File: config.mk
export PLATFORM = asap7
export DESIGN_NAME = multicycle_controller
export DESIGN_NICKNAME = d
export VERILOG_FILES = /design/src/rtl/riscv_ctrl_pkg.sv /design/src/rtl/alu_decoder.sv /design/src/rtl/multicycle_controller.sv
export SDC_FILE = /design/constraint.sdc
export NUM_CORES = 1
export LEC_CHECK = 0
export BUFFER_PORTS_ARGS = -buffer_cell BUFx2_ASAP7_75t_R
export CAP_MARGIN = 20
export CORE_MARGIN = 0.75
export CORE_UTILIZATION = 43
export CORNER = BC
export CTS_CLUSTER_SIZE = 20
export DETAILED_ROUTE_END_ITERATION = 10
export PLACE_DENSITY = 0.77
export SLEW_MARGIN = 20
export SYNTH_ARGS = -nofsm -noshare
export SYNTH_HDL_FRONTEND = slang
export SYNTH_SLANG_ARGS = --single-unit
File: constraint.sdc
# times in ps, capacitances in fF
create_clock -name clk -period 172 [get_ports clk]
set_clock_uncertainty 10 [all_clocks]
set_input_delay 17.2 -clock clk [delete_from_list [all_inputs] [get_ports clk]]
set_output_delay 17.2 -clock clk [all_outputs]
set_load 0.5 [all_outputs]
File: src/rtl/riscv_ctrl_pkg.sv
// Shared encodings for the multi-cycle RV32I-subset control path: opcodes,
// FSM states and the datapath select/ALU codes driven by the controller.
package riscv_ctrl_pkg;

    localparam logic [6:0] OP_LW   = 7'b0000011;
    localparam logic [6:0] OP_SW   = 7'b0100011;
    localparam logic [6:0] OP_RT   = 7'b0110011;
    localparam logic [6:0] OP_BT   = 7'b1100011;
    localparam logic [6:0] OP_IT   = 7'b0010011;
    localparam logic [6:0] OP_JALR = 7'b1100111;
    localparam logic [6:0] OP_JAL  = 7'b1101111;
    localparam logic [6:0] OP_LUI  = 7'b0110111;

    typedef enum logic [3:0] {
        S_FETCH, S_DECODE, S_MEMADR, S_MEMREAD, S_MEMWB, S_MEMWRITE,
        S_EXECR, S_EXECI, S_ALUWB, S_BRANCH, S_JAL, S_JALR, S_JALRPC,
        S_LUI, S_HALT
    } state_t;

    localparam logic [2:0] ALU_ADD   = 3'b000;
    localparam logic [2:0] ALU_SUB   = 3'b001;
    localparam logic [2:0] ALU_AND   = 3'b010;
    localparam logic [2:0] ALU_OR    = 3'b011;
    localparam logic [2:0] ALU_PASSB = 3'b100;
    localparam logic [2:0] ALU_SLT   = 3'b101;

    // Coarse ALU request from the FSM; FUNC defers to func3/func7.
    localparam logic [1:0] ALUOP_ADD   = 2'b00;
    localparam logic [1:0] ALUOP_SUB   = 2'b01;
    localparam logic [1:0] ALUOP_FUNC  = 2'b10;
    localparam logic [1:0] ALUOP_PASSB = 2'b11;

    localparam logic [2:0] IMM_I = 3'b000;
    localparam logic [2:0] IMM_S = 3'b001;
    localparam logic [2:0] IMM_B = 3'b010;
    localparam logic [2:0] IMM_J = 3'b011;
    localparam logic [2:0] IMM_U = 3'b100;

    localparam logic [1:0] RES_ALUOUT  = 2'b00;
    localparam logic [1:0] RES_MEMDATA = 2'b01;
    localparam logic [1:0] RES_ALU     = 2'b10;

    localparam logic [1:0] SRCA_PC    = 2'b00;
    localparam logic [1:0] SRCA_OLDPC = 2'b01;
    localparam logic [1:0] SRCA_RS1   = 2'b10;

    localparam logic [1:0] SRCB_RS2  = 2'b00;
    localparam logic [1:0] SRCB_IMM  = 2'b01;
    localparam logic [1:0] SRCB_FOUR = 2'b10;

    function automatic logic [2:0] imm_src_for(input logic [6:0] op);
        case (op)
            OP_SW:   return IMM_S;
            OP_BT:   return IMM_B;
            OP_JAL:  return IMM_J;
            OP_LUI:  return IMM_U;
            default: return IMM_I;
        endcase
    endfunction

endpackage

File: src/rtl/alu_decoder.sv
// Maps the FSM's coarse ALU request plus instruction fields to ALUControl.
module alu_decoder
    import riscv_ctrl_pkg::*;
(
    input  logic [1:0] alu_op,
    input  logic [2:0] func3,
    input  logic [6:0] func7,
    input  logic [6:0] op,
    output logic [2:0] alu_control
);

    logic is_sub;

    // Only register-register instructions may select sub through func7.
    assign is_sub = (op == OP_RT) && (func7 == 7'b0100000);

    always_comb begin
        alu_control = ALU_ADD;
        case (alu_op)
            ALUOP_ADD:   alu_control = ALU_ADD;
            ALUOP_SUB:   alu_control = ALU_SUB;
            ALUOP_PASSB: alu_control = ALU_PASSB;
            default: begin
                case (func3)
                    3'b000:  alu_control = is_sub ? ALU_SUB : ALU_ADD;
                    3'b111:  alu_control = ALU_AND;
                    3'b110:  alu_control = ALU_OR;
                    3'b010:  alu_control = ALU_SLT;
                    default: alu_control = ALU_ADD;
                endcase
            end
        endcase
    end

endmodule

File: src/rtl/multicycle_controller.sv
// Multi-cycle sequencer: steps each instruction through fetch/decode/execute/
// memory/writeback, stalling on mem_ready and halting on unknown opcodes.
module multicycle_controller
    import riscv_ctrl_pkg::*;
(
    input  logic       clk,
    input  logic       rst_n,
    input  logic [6:0] op,
    input  logic [2:0] func3,
    input  logic [6:0] func7,
    input  logic       Zero,
    input  logic       mem_ready,
    output logic       PCWrite,
    output logic       AdrSrc,
    output logic       IRWrite,
    output logic       MemWrite,
    output logic       RegWrite,
    output logic [1:0] ResultSrc,
    output logic [1:0] ALUSrcA,
    output logic [1:0] ALUSrcB,
    output logic [2:0] ImmSrc,
    output logic [2:0] ALUControl,
    output logic       done
);

    state_t     state_q, state_d;
    logic [1:0] alu_op;
    logic       branch_taken;

    always_ff @(posedge clk or negedge rst_n) begin
        if (!rst_n) state_q <= S_FETCH;
        else        state_q <= state_d;
    end

    always_comb begin
        state_d = state_q;
        case (state_q)
            S_FETCH:    state_d = mem_ready ? S_DECODE : S_FETCH;
            S_DECODE: begin
                case (op)
                    OP_LW, OP_SW: state_d = S_MEMADR;
                    OP_RT:        state_d = S_EXECR;
                    OP_IT:        state_d = S_EXECI;
                    OP_BT:        state_d = S_BRANCH;
                    OP_JAL:       state_d = S_JAL;
                    OP_JALR:      state_d = S_JALR;
                    OP_LUI:       state_d = S_LUI;
                    default:      state_d = S_HALT;
                endcase
            end
            S_MEMADR:   state_d = (op == OP_SW) ? S_MEMWRITE : S_MEMREAD;
            S_MEMREAD:  state_d = mem_ready ? S_MEMWB : S_MEMREAD;
            S_MEMWB:    state_d = S_FETCH;
            S_MEMWRITE: state_d = mem_ready ? S_FETCH : S_MEMWRITE;
            S_EXECR,
            S_EXECI,
            S_JAL,
            S_JALRPC,
            S_LUI:      state_d = S_ALUWB;
            S_ALUWB,
            S_BRANCH:   state_d = S_FETCH;
            S_JALR:     state_d = S_JALRPC;
            default:    state_d = S_HALT;
        endcase
    end

    assign branch_taken = ((func3 == 3'b000) &&  Zero) ||
                          ((func3 == 3'b001) && !Zero);

    // Moore decode, except the mem_ready gate in FETCH and the branch decision.
    always_comb begin
        PCWrite   = 1'b0;
        AdrSrc    = 1'b0;
        IRWrite   = 1'b0;
        MemWrite  = 1'b0;
        RegWrite  = 1'b0;
        ResultSrc = RES_ALUOUT;
        ALUSrcA   = SRCA_PC;
        ALUSrcB   = SRCB_RS2;
        ImmSrc    = IMM_I;
        alu_op    = ALUOP_ADD;
        done      = 1'b0;
        case (state_q)
            S_FETCH: begin
                ALUSrcB   = SRCB_FOUR;
                ResultSrc = RES_ALU;
                IRWrite   = mem_ready;
                PCWrite   = mem_ready;
            end
            S_DECODE: begin
                ALUSrcA = SRCA_OLDPC;
                ALUSrcB = SRCB_IMM;
                ImmSrc  = imm_src_for(op);
            end
            S_MEMADR: begin
                ALUSrcA = SRCA_RS1;
                ALUSrcB = SRCB_IMM;
                ImmSrc  = imm_src_for(op);
            end
            S_MEMREAD:  AdrSrc = 1'b1;
            S_MEMWB: begin
                ResultSrc = RES_MEMDATA;
                RegWrite  = 1'b1;
            end
            S_MEMWRITE: begin
                AdrSrc   = 1'b1;
                MemWrite = 1'b1;
            end
            S_EXECR: begin
                ALUSrcA = SRCA_RS1;
                alu_op  = ALUOP_FUNC;
            end
            S_EXECI: begin
                ALUSrcA = SRCA_RS1;
                ALUSrcB = SRCB_IMM;
                alu_op  = ALUOP_FUNC;
            end
            S_ALUWB:    RegWrite = 1'b1;
            S_BRANCH: begin
                ALUSrcA = SRCA_RS1;
                alu_op  = ALUOP_SUB;
                PCWrite = branch_taken;
            end
            S_JAL, S_JALRPC: begin
                ALUSrcA = SRCA_OLDPC;
                ALUSrcB = SRCB_FOUR;
                PCWrite = 1'b1;
            end
            S_JALR: begin
                ALUSrcA = SRCA_RS1;
                ALUSrcB = SRCB_IMM;
            end
            S_LUI: begin
                ALUSrcB = SRCB_IMM;
                ImmSrc  = IMM_U;
                alu_op  = ALUOP_PASSB;
            end
            S_HALT:     done = 1'b1;
            default:    done = 1'b1;
        endcase
    end

    alu_decoder u_alu_decoder (
        .alu_op      (alu_op),
        .func3       (func3),
        .func7       (func7),
        .op          (op),
        .alu_control (ALUControl)
    );

endmodule

==> results_dict.tcl, run 1 <==
set metrics [dict create \
    overflow 0 \
    vias_per_cell 6.07 \
    dr.pass1.iters 4 \
    syn_area_um2 10.9 \
    crit_family "flip-flops" \
    fin_area_um2 19.1 \
    critPathCaptureType "output port" \
    hpwl_um 245 \
    nNetsFinal 202 \
    peakVddDrop_mv 15.8 \
    htreeDepth 1 \
    worstMarginPinSlew_ps 37.1 \
    routed-wl-m4_um 35 \
    clockBufferDepth 2 \
    relSlewSlack 0.884 \
    yosysSeqAreaShare 0.139 \
    wl_m2_um 105 \
    crit_buf_inv 2 \
    routedWlPerCell_um 1.47 \
    start_util 0.447 \
    die_x_um 6.54 \
    crit_type "reg -> out" \
    grt_max_degree 11 \
    largestRegisters "state_q x4" \
    ioPinCount 39 \
    period_needed_ps 203 \
    cts_buffers 3 \
    port_buffers 38 \
    rsz0062_at_grt "yes" \
    yosys_register_bits 4 \
    antenna_left 0 \
    cp_slowest_cell "DFFASRHQNx1" \
    final-seq-area_um2 1.52 \
    drive_above_1_share 0.598 \
    synthCells 105 \
    vias 1306 \
    dieArea_um2 42.8 \
    multi_input_area_um2 8.82 \
    cp-start-kind "flip-flop" \
    grt_pass1_vias 1263 \
    fmax_ghz 4.91 \
    outcome "finished, violations left" \
    first_iter_violations 32 \
    place_area_um2 16.3 \
    crit_chain "BUFx6f > AND3x4 > AND2x4 > AO21x1 > AO21x1 > BUFx3" \
    maxSlewViolCount 0 \
    worst_slack_ps -31.5 \
    violations "setup timing" \
    largest_reg_flops 4 \
    clock-sinks 4 \
    clock-root-buffer "BUFx2" \
    pwr_density_cell_nw_per_um2 39000 \
    fillers 134 \
    core_area_um2 24.4 \
    period_share 1.18 \
    path_max_fanout 5 \
    synth_area_per_cell_um2 0.104 \
    max_flop_register "state_q" \
    clkLatencyLatePin_ps 26 \
    grt_pass1_wl_um 498 \
    critPathMaxStageDelay_ps 52 \
    ys_async_sr_fraction 1.00 \
    clk_pin_slew_ps 8 \
    routed_wl_um 316 \
    finish.utilization 0.782 \
    yosys.cell_types.count 33 \
    cap_violations 0 \
    chipHeight_um 6.54 \
    ys_warn_count 1 \
    antenna_cells 0 \
    row_count 18 \
    finalHoldViolCount 0 \
    place.gp.congestion 0.512 \
    ys.flop_type "DFFASRHQNx1" \
    required_ps 145 \
    drc 0 \
    grt_usage 0.0875 \
    cpMostUsedCell "AO21x1" \
    wl_m3_um 163 \
    syn_to_final_growth_pct 74.8 \
    finalSetupViolations 18 \
    min_path_type "in -> async" \
    cts_tree "built" \
    cp.arrival_ps 176 \
    power.leakage_nw 14.1 \
    fin_setup_tns_ps -337 \
]
-- power by group --
group          internal, W   total, W  switching, W
clock network    0.0000230  0.0000387     0.0000156
registers        0.0000519  0.0000674     0.0000155
logic             0.000404   0.000639      0.000235
-- cell families (layout without fill, tap and decap cells) --
family	after synthesis	after routing	share of synthesized area
buffers and inverters	20	91	0.0961
adder cells (fa/ha/maj)	1	1	0.0120
flip-flops	4	4	0.139
XOR/XNOR	5	5	0.0734
AND/OR/NAND/NOR	49	49	0.434
AO/OA/AOI/OAI	25	25	0.242
other	1	4	0.00401
-- area by class of cell --
type	count	area share
Timing Repair Buffer	72	0.344
Tie cell	4	0.00917
Multi-Input combinational cell	80	0.462
Clock buffer	3	0.0115
Inverter	16	0.0390
Tap cell	36	0.0550
Sequential cell	4	0.0795
-- layout by cell type (no fill, tap or decap), drive strengths merged, types with 4 or more instances in the layout --
| cell | synthesis | final |
|---|---|---|
| AND3 | 14 | 14 |
| DFFASRHQN | 4 | 4 |
| NOR2 | 6 | 6 |
| TIEHI | 1 | 4 |
| AO32 | 5 | 5 |
| AO21 | 12 | 12 |
| OR4 | 4 | 4 |
| INV | 16 | 16 |
| BUF | 4 | 75 |
| AND2 | 7 | 7 |
| AND4 | 5 | 5 |
-- synth_stat cells (2+ instances only) --
cell type | instances | share of area
AO32x1 | 5 | 0.053
OR2x2 | 3 | 0.024
DFFASRHQNx1 | 4 | 0.14
INVx2 | 2 | 0.011
NOR2x1 | 6 | 0.048
AND2x2 | 6 | 0.048
OR4x1 | 3 | 0.028
OAI21x1 | 2 | 0.021
AND3x1 | 13 | 0.10
BUFx3 | 2 | 0.016
BUFx2 | 2 | 0.013
AND5x1 | 3 | 0.032
INVx1 | 14 | 0.056
XNOR2x2 | 3 | 0.044
AND4x2 | 3 | 0.032
AND4x1 | 2 | 0.019
OR3x1 | 2 | 0.016
AO21x1 | 12 | 0.096
NAND2x1 | 2 | 0.016
OA211x2 | 2 | 0.021
XOR2x2 | 2 | 0.029
-- per-layer routing --
metal | up-vias | part of all wire | GRT usage
M3 | 93 | 0.52 | 0.198
M5 | 0 | 0.035 | 0.0178
M1 | 528 | - | -
M2 | 660 | 0.33 | 0.170
M4 | 25 | 0.11 | 0.0333
M7 | - | 0 | 0
M6 | 0 | 0 | 0
-- worst reg2reg max path: stages, from the launching register on --
cell and delay [ps]:
DFFASRHQNx1 45, INVx2 9, AND2x2 17, AND3x4 20, BUFx6f 14, BUFx6f 13, AND4x2 22, OR4x1 12
-- final timing paths --
path	from	endpoint	slack (ps)	cells after the start
setup / recovery	state_q[3]$_DFF_PN0_	ALUControl[0]	-31	6
setup reg to reg	state_q[0]$_DFF_PN0_	state_q[2]$_DFF_PN0_	-5	7
hold / removal	rst_n	state_q[1]$_DFF_PN0_	10	4
min in group clk	mem_ready	state_q[0]$_DFF_PN0_	13	3
max in group asynchronous	rst_n	state_q[3]$_DFF_PN0_	131	4
hold reg to reg	state_q[2]$_DFF_PN0_	state_q[1]$_DFF_PN0_	75	3
-- per-stage QoR --
stage               power (W)  cells  setup WS (ps)  hold slack (ps)
floorplan            0.000393    108           1.11            -9.70
global placement     0.000557    195         -0.864             4.39
detailed placement   0.000563    195          -3.28             5.32
CTS                  0.000648    204          -30.9             10.1
global route         0.000774    215          -37.1             9.06
finish               0.000745    215          -31.5             9.56
-- repair_timing --
action,CTS,global route
resized for setup,14,22
hold endpoints to repair,4,0
pin swaps,4,8
hold buffers,3,0
setup endpoints to repair,17,19
cloned,0,1
setup buffers,3,10
(Power assumes the default switching activity.)
==> run 2: changes to the inputs <==
--- a/config.mk
+++ b/config.mk
@@ -8,11 +8,11 @@
 export BUFFER_PORTS_ARGS = -buffer_cell BUFx2_ASAP7_75t_R
 export CAP_MARGIN = 20
 export CORE_MARGIN = 0.75
-export CORE_UTILIZATION = 43
+export CORE_UTILIZATION = 48
 export CORNER = BC
 export CTS_CLUSTER_SIZE = 20
 export DETAILED_ROUTE_END_ITERATION = 10
-export PLACE_DENSITY = 0.77
+export PLACE_DENSITY = 0.81
 export SLEW_MARGIN = 20
 export SYNTH_ARGS = -nofsm -noshare
 export SYNTH_HDL_FRONTEND = slang
==> constraint.sdc (replaced) <==
# times in ps, capacitances in fF
create_clock -name clk -period 200 [get_ports clk]
set_clock_uncertainty 10 [all_clocks]
set_input_delay 20 -clock clk [delete_from_list [all_inputs] [get_ports clk]]
set_output_delay 20 -clock clk [all_outputs]
set_load 0.5 [all_outputs]
==> run 2 against run 1 <==
The run still ends with setup timing unresolved. First-iteration DRC count increased by 28%. Cell count decreased by 5.1%. Core utilization increased by 2.9 points. Largest power group unchanged.
==> results_dict.tcl, run 2 (synthesis results as in run 1) <==
set metrics [dict create \
    vias 1237 \
    clockBufferDepth 2 \
    drc 0 \
    worstMarginPinSlew_ps 46.1 \
    power.leakage_nw 12.3 \
    antenna_cells 0 \
    relSlewSlack 0.856 \
    crit_buf_inv 2 \
    dpl_worst_slack_ps 15.6 \
    clk_pin_slew_ps 8 \
    fin_area_um2 17.7 \
    chipHeight_um 6.27 \
    rsz0062_at_grt "yes" \
    syn_to_final_growth_pct 62.0 \
    period_needed_ps 216 \
    crit_type "reg -> out" \
    overflow 0 \
    htreeDepth 1 \
    worstSetupStartpoint "state_q[3]$_DFF_PN0_" \
    required_ps 170 \
    final-seq-area_um2 1.52 \
    antenna_left 0 \
    place_area_um2 15.3 \
    path_max_fanout 6 \
    maxSlewViolCount 0 \
    nNetsFinal 193 \
    row_count 17 \
    routed_wl_um 314 \
    cp_slowest_cell "DFFASRHQNx1" \
    violations "setup timing" \
    critPathCaptureType "output port" \
    multi_input_area_um2 8.76 \
    critPathMaxStageDelay_ps 58 \
    crit_chain "BUFx3 > AND3x1 > AO21x1 > AO21x1 > AO32x1 > BUFx3" \
    cts_tree "built" \
    clkLatencyLatePin_ps 26 \
    grt_pass1_wl_um 473 \
    ioPinCount 39 \
    core_area_um2 21.8 \
    outcome "finished, violations left" \
    grt_usage 0.0973 \
    clock-sinks 4 \
    dieArea_um2 39.3 \
    grt_max_degree 13 \
    cts_buffers 3 \
    largest_reg_flops 4 \
    finalHoldViolCount 0 \
    pwr_density_cell_nw_per_um2 32900 \
    worst_slack_ps -15.8 \
    routedWlPerCell_um 1.54 \
    port_buffers 38 \
    period_share 1.08 \
    first_iter_violations 41 \
    cp.arrival_ps 186 \
    holdWs_ps 1.09 \
    min_path_type "in -> async" \
    crit_family "flip-flops" \
    crit_cells 6 \
    max_flop_register "state_q" \
    mostFrequentLayoutCell "BUFx2" \
    place.gp.congestion 0.534 \
    r2r_cells 8 \
    dr.pass1.iters 4 \
    grt_pass1_vias 1184 \
    peakVddDrop_mv 13.1 \
    cap_violations 0 \
    r2r-start "state_q[3]$_DFF_PN0_" \
    largestRegisters "state_q x4" \
    start_util 0.501 \
    fillers 121 \
    finalSetupViolations 13 \
    hpwl_um 230 \
    cp-start-kind "flip-flop" \
    drive_above_1_share 0.582 \
    clock-root-buffer "BUFx2" \
    vias_per_cell 6.06 \
    die_x_um 6.27 \
    fmax_ghz 4.63 \
    power_w 0.000582 \
    layout_common_cells "BUFx2, BUFx3, INVx1, AND3x1, AO21x1" \
]
[run 2: path summary, 6_finish.rpt]
check | to | slack (ps)
setup / recovery | PCWrite | -16
hold / removal | state_q[3]$_DFF_PN0_ | 1
setup reg to reg | state_q[2]$_DFF_PN0_ | -7
hold reg to reg | state_q[1]$_DFF_PN0_ | 66
max in group asynchronous | state_q[0]$_DFF_PN0_ | 167
min in group clk | state_q[0]$_DFF_PN0_ | 14
[run 2: repair_timing]
action | CTS | global route
gates resized for setup | 13 | 11
setup buffers | 3 | 12
endpoints found under the setup margin | 8 | 13
hold buffers | 2 | 0
pin swaps | 7 | 9
endpoints found under the hold margin | 4 | 0
[run 2: worst min-delay path: stages]
cell and delay [ps]:
BUFx2 10, BUFx2 12, BUFx2 16
[run 2: area by class of cell]
cell class,count,area share
Clock buffer,3,0.0124
Tie cell,4,0.00989
Multi-Input combinational cell,80,0.495
Inverter,16,0.0429
Timing Repair Buffer,63,0.298
Tap cell,34,0.0561
Sequential cell,4,0.0857
[run 2: per-layer routing]
metal / wire length, um / GRT usage
M7: 0 / 0
M6: 0 / 0
M5: 17 / 0.0324
M4: 27 / 0.0231
M3: 166 / 0.217
M2: 103 / 0.197
[run 2: metrics by stage]
stage / std cells / setup TNS [ps] / util
CTS: 193 / -53.6 / 0.751
global route: 204 / -153 / 0.811
finish: 204 / -103 / 0.811
detailed placement: 185 / 0 / 0.701
floorplan: 108 / 0 / -
global placement: 185 / 0 / 0.701
[run 2: power by group]
| group | switching [W] | internal, W | leakage (nW) | total [W] |
|---|---|---|---|---|
| registers | 0.0000162 | 0.0000446 | 0.439 | 0.0000609 |
| clock network | 0.0000135 | 0.0000198 | 0.130 | 0.0000333 |
| logic | 0.000188 | 0.000300 | 11.7 | 0.000488 |
| total | 0.000218 | 0.000364 | 12.3 | 0.000582 |
==> run 3: changes to the inputs <==
--- a/config.mk
+++ b/config.mk
@@ -12,7 +12,9 @@
 export CORNER = BC
 export CTS_CLUSTER_SIZE = 20
 export DETAILED_ROUTE_END_ITERATION = 10
+export MAX_ROUTING_LAYER = M5
 export PLACE_DENSITY = 0.81
+export SETUP_SLACK_MARGIN = 40.0
 export SLEW_MARGIN = 20
 export SYNTH_ARGS = -nofsm -noshare
 export SYNTH_HDL_FRONTEND = slang
==> run 3 against run 2 <==
The flow still finishes with violations (setup timing). Cell count grew 3.4%. Wire length increased by 8.0%. Sequential power shrank 10%. Worst setup slack improved by 8.3 ps. Total power up 6.4%. Die area unchanged. First-iteration DRC count decreased by 15%. Register-to-register slack better by 21 ps. Global-route usage grew 3.5 points. Hold slack gained 2.4 ps.
==> results_dict.tcl, run 3 (synthesis results as in run 1) <==
set metrics [dict create \
    relSlewSlack 0.913 \
    clockBufferDepth 2 \
    dp.cells 184 \
    fin_setup_tns_ps -30.1 \
    required_ps 170 \
    die_x_um 6.27 \
    p_comb_frac 0.860 \
    net-switching-power_w 0.000228 \
    clock-root-buffer "BUFx2" \
    peakVddDrop_mv 12.2 \
    dieArea_um2 39.3 \
    nNetsFinal 200 \
    cpMostUsedCell "BUFx3" \
    cts_tree "built" \
    layout_common_cells "BUFx3, BUFx2, INVx1, AND3x1, AO21x1" \
    dr.pass1.iters 3 \
    fin_cells 211 \
    internal_power_w 0.000391 \
    r2r-start "state_q[3]$_DFF_PN0_" \
    hpwl_um 220 \
    start_util 0.501 \
    maxSlewViolCount 0 \
    vias_per_cell 6.28 \
    htreeDepth 1 \
    core_area_um2 21.8 \
    row_count 17 \
    syn_to_final_growth_pct 69.7 \
    critPathCaptureType "output port" \
    cp_slowest_cell "DFFASRHQNx1" \
    cp-start-kind "flip-flop" \
    overflow 0 \
    port_buffers 38 \
    largest_reg_flops 4 \
    rsz0062_at_grt "yes" \
    worstMarginPinSlew_ps 28.0 \
    ioPinCount 39 \
    first_iter_violations 35 \
    path_max_fanout 3 \
    mostFrequentLayoutCell "BUFx3" \
    period_share 1.04 \
    clkLatencyLatePin_ps 25 \
    max_flop_register "state_q" \
    outcome "finished, violations left" \
    period_needed_ps 208 \
    cts_buffers 3 \
    power.leakage_nw 13.4 \
    drive_above_1_share 0.593 \
    holdWs_ps 3.47 \
    crit_type "reg -> out" \
    min_path_type "in -> async" \
    vias 1326 \
    cp.arrival_ps 178 \
    seqPwrFrac 0.089 \
    largestRegisters "state_q x4" \
    violations "setup timing" \
    crit_chain "BUFx3 > AND2x4 > AND3x4 > OR2x2 > AND5x1 > BUFx3" \
    worst_slack_ps -7.52 \
    worstSetupStartpoint "state_q[3]$_DFF_PN0_" \
    drc 0 \
    critPathMaxStageDelay_ps 44 \
    clk_pin_slew_ps 7 \
    grt_pass1_wl_um 484 \
    grt_usage 0.133 \
    grt_max_degree 13 \
    r2r_slack_ps 14 \
    fmax_ghz 4.82 \
    grt_pass1_vias 1186 \
    r2r-end "state_q[0]$_DFF_PN0_" \
    finalSetupViolations 7 \
    routedWlPerCell_um 1.61 \
    antenna_left 0 \
    pwr_density_cell_nw_per_um2 33400 \
    r2r_cells 7 \
    switching_share 0.368 \
    antenna_cells 0 \
    pwr-share-clk 0.051 \
    routed_wl_um 339 \
    clock-sinks 4 \
    chipHeight_um 6.27 \
    finalHoldViolCount 0 \
    cap_violations 0 \
    place.gp.congestion 0.607 \
]
==> run 3: critical path, delay by kind of cell (launching register included) <==
family,cells,cell delay (ps)
AND/OR/NAND/NOR,4,75
flip-flops,1,44
buffers and inverters,2,32
==> run 3: power by group through the flow <==
| stage | clock, W | combinational (W) | sequential [W] |
|---|---|---|---|
| floorplan | 0 | 0.000278 | 0.0000595 |
| global placement | 0 | 0.000378 | 0.0000572 |
| detailed placement | 0 | 0.000379 | 0.0000574 |
| CTS | 0.0000319 | 0.000448 | 0.0000580 |
| global route | 0.0000339 | 0.000553 | 0.0000554 |
| finish | 0.0000315 | 0.000533 | 0.0000548 |
==> run 3: worst max path at each step <==
stage           endpoint  slack (ps)
3_3_place_gp   ImmSrc[1]          18
2_1_floorplan  ImmSrc[1]          26
4_1_cts        ImmSrc[1]          -8
6_report       ImmSrc[1]          -8
3_5_place_dp   ImmSrc[1]          17
5_1_grt        ImmSrc[1]         -11
==> run 3: timing repair <==
action / 4_1_cts / 5_1_grt
setup endpoints to repair: 21 / 21
hold buffers: 2 / 0
gates resized for setup: 19 / 11
gates cloned: 1 / 0
pin swaps: 8 / 6
setup buffers: 8 / 13
hold endpoints to repair: 4 / 0
==> run 3: final cells by class <==
cell class / instances / area (um^2)
fillers: 98 / 3.28
well taps: 34 / 0.991
repair buffers: 70 / 6.11
tie cells: 4 / 0.175
flip-flops and latches: 4 / 1.52
inverters: 16 / 0.758
clock buffers: 3 / 0.219
multi-input cells: 80 / 8.76
==> run 3: metrics by stage <==
step | util | area [um^2] | setup WS (ps) | power, W
2_1_floorplan | - | 11.2 | 26.3 | 0.000338
3_3_place_gp | 0.702 | 15.3 | 18.1 | 0.000435
3_5_place_dp | 0.702 | 15.3 | 16.6 | 0.000436
4_1_cts | 0.780 | 17.0 | -7.65 | 0.000538
5_1_grt | 0.850 | 18.5 | -11.4 | 0.000642
6_report | 0.850 | 18.5 | -7.52 | 0.000619
==> run 3: layer usage <==
layer / global-route usage / wire length [um] / vias up
M2: 0.200 / 113 / 682
M4: 0.0266 / 32 / 27
M3: 0.228 / 175 / 93
M5: 0.0360 / 18 / 0
M1: - / - / 524
M7: - / 0 / -
M6: - / 0 / 0
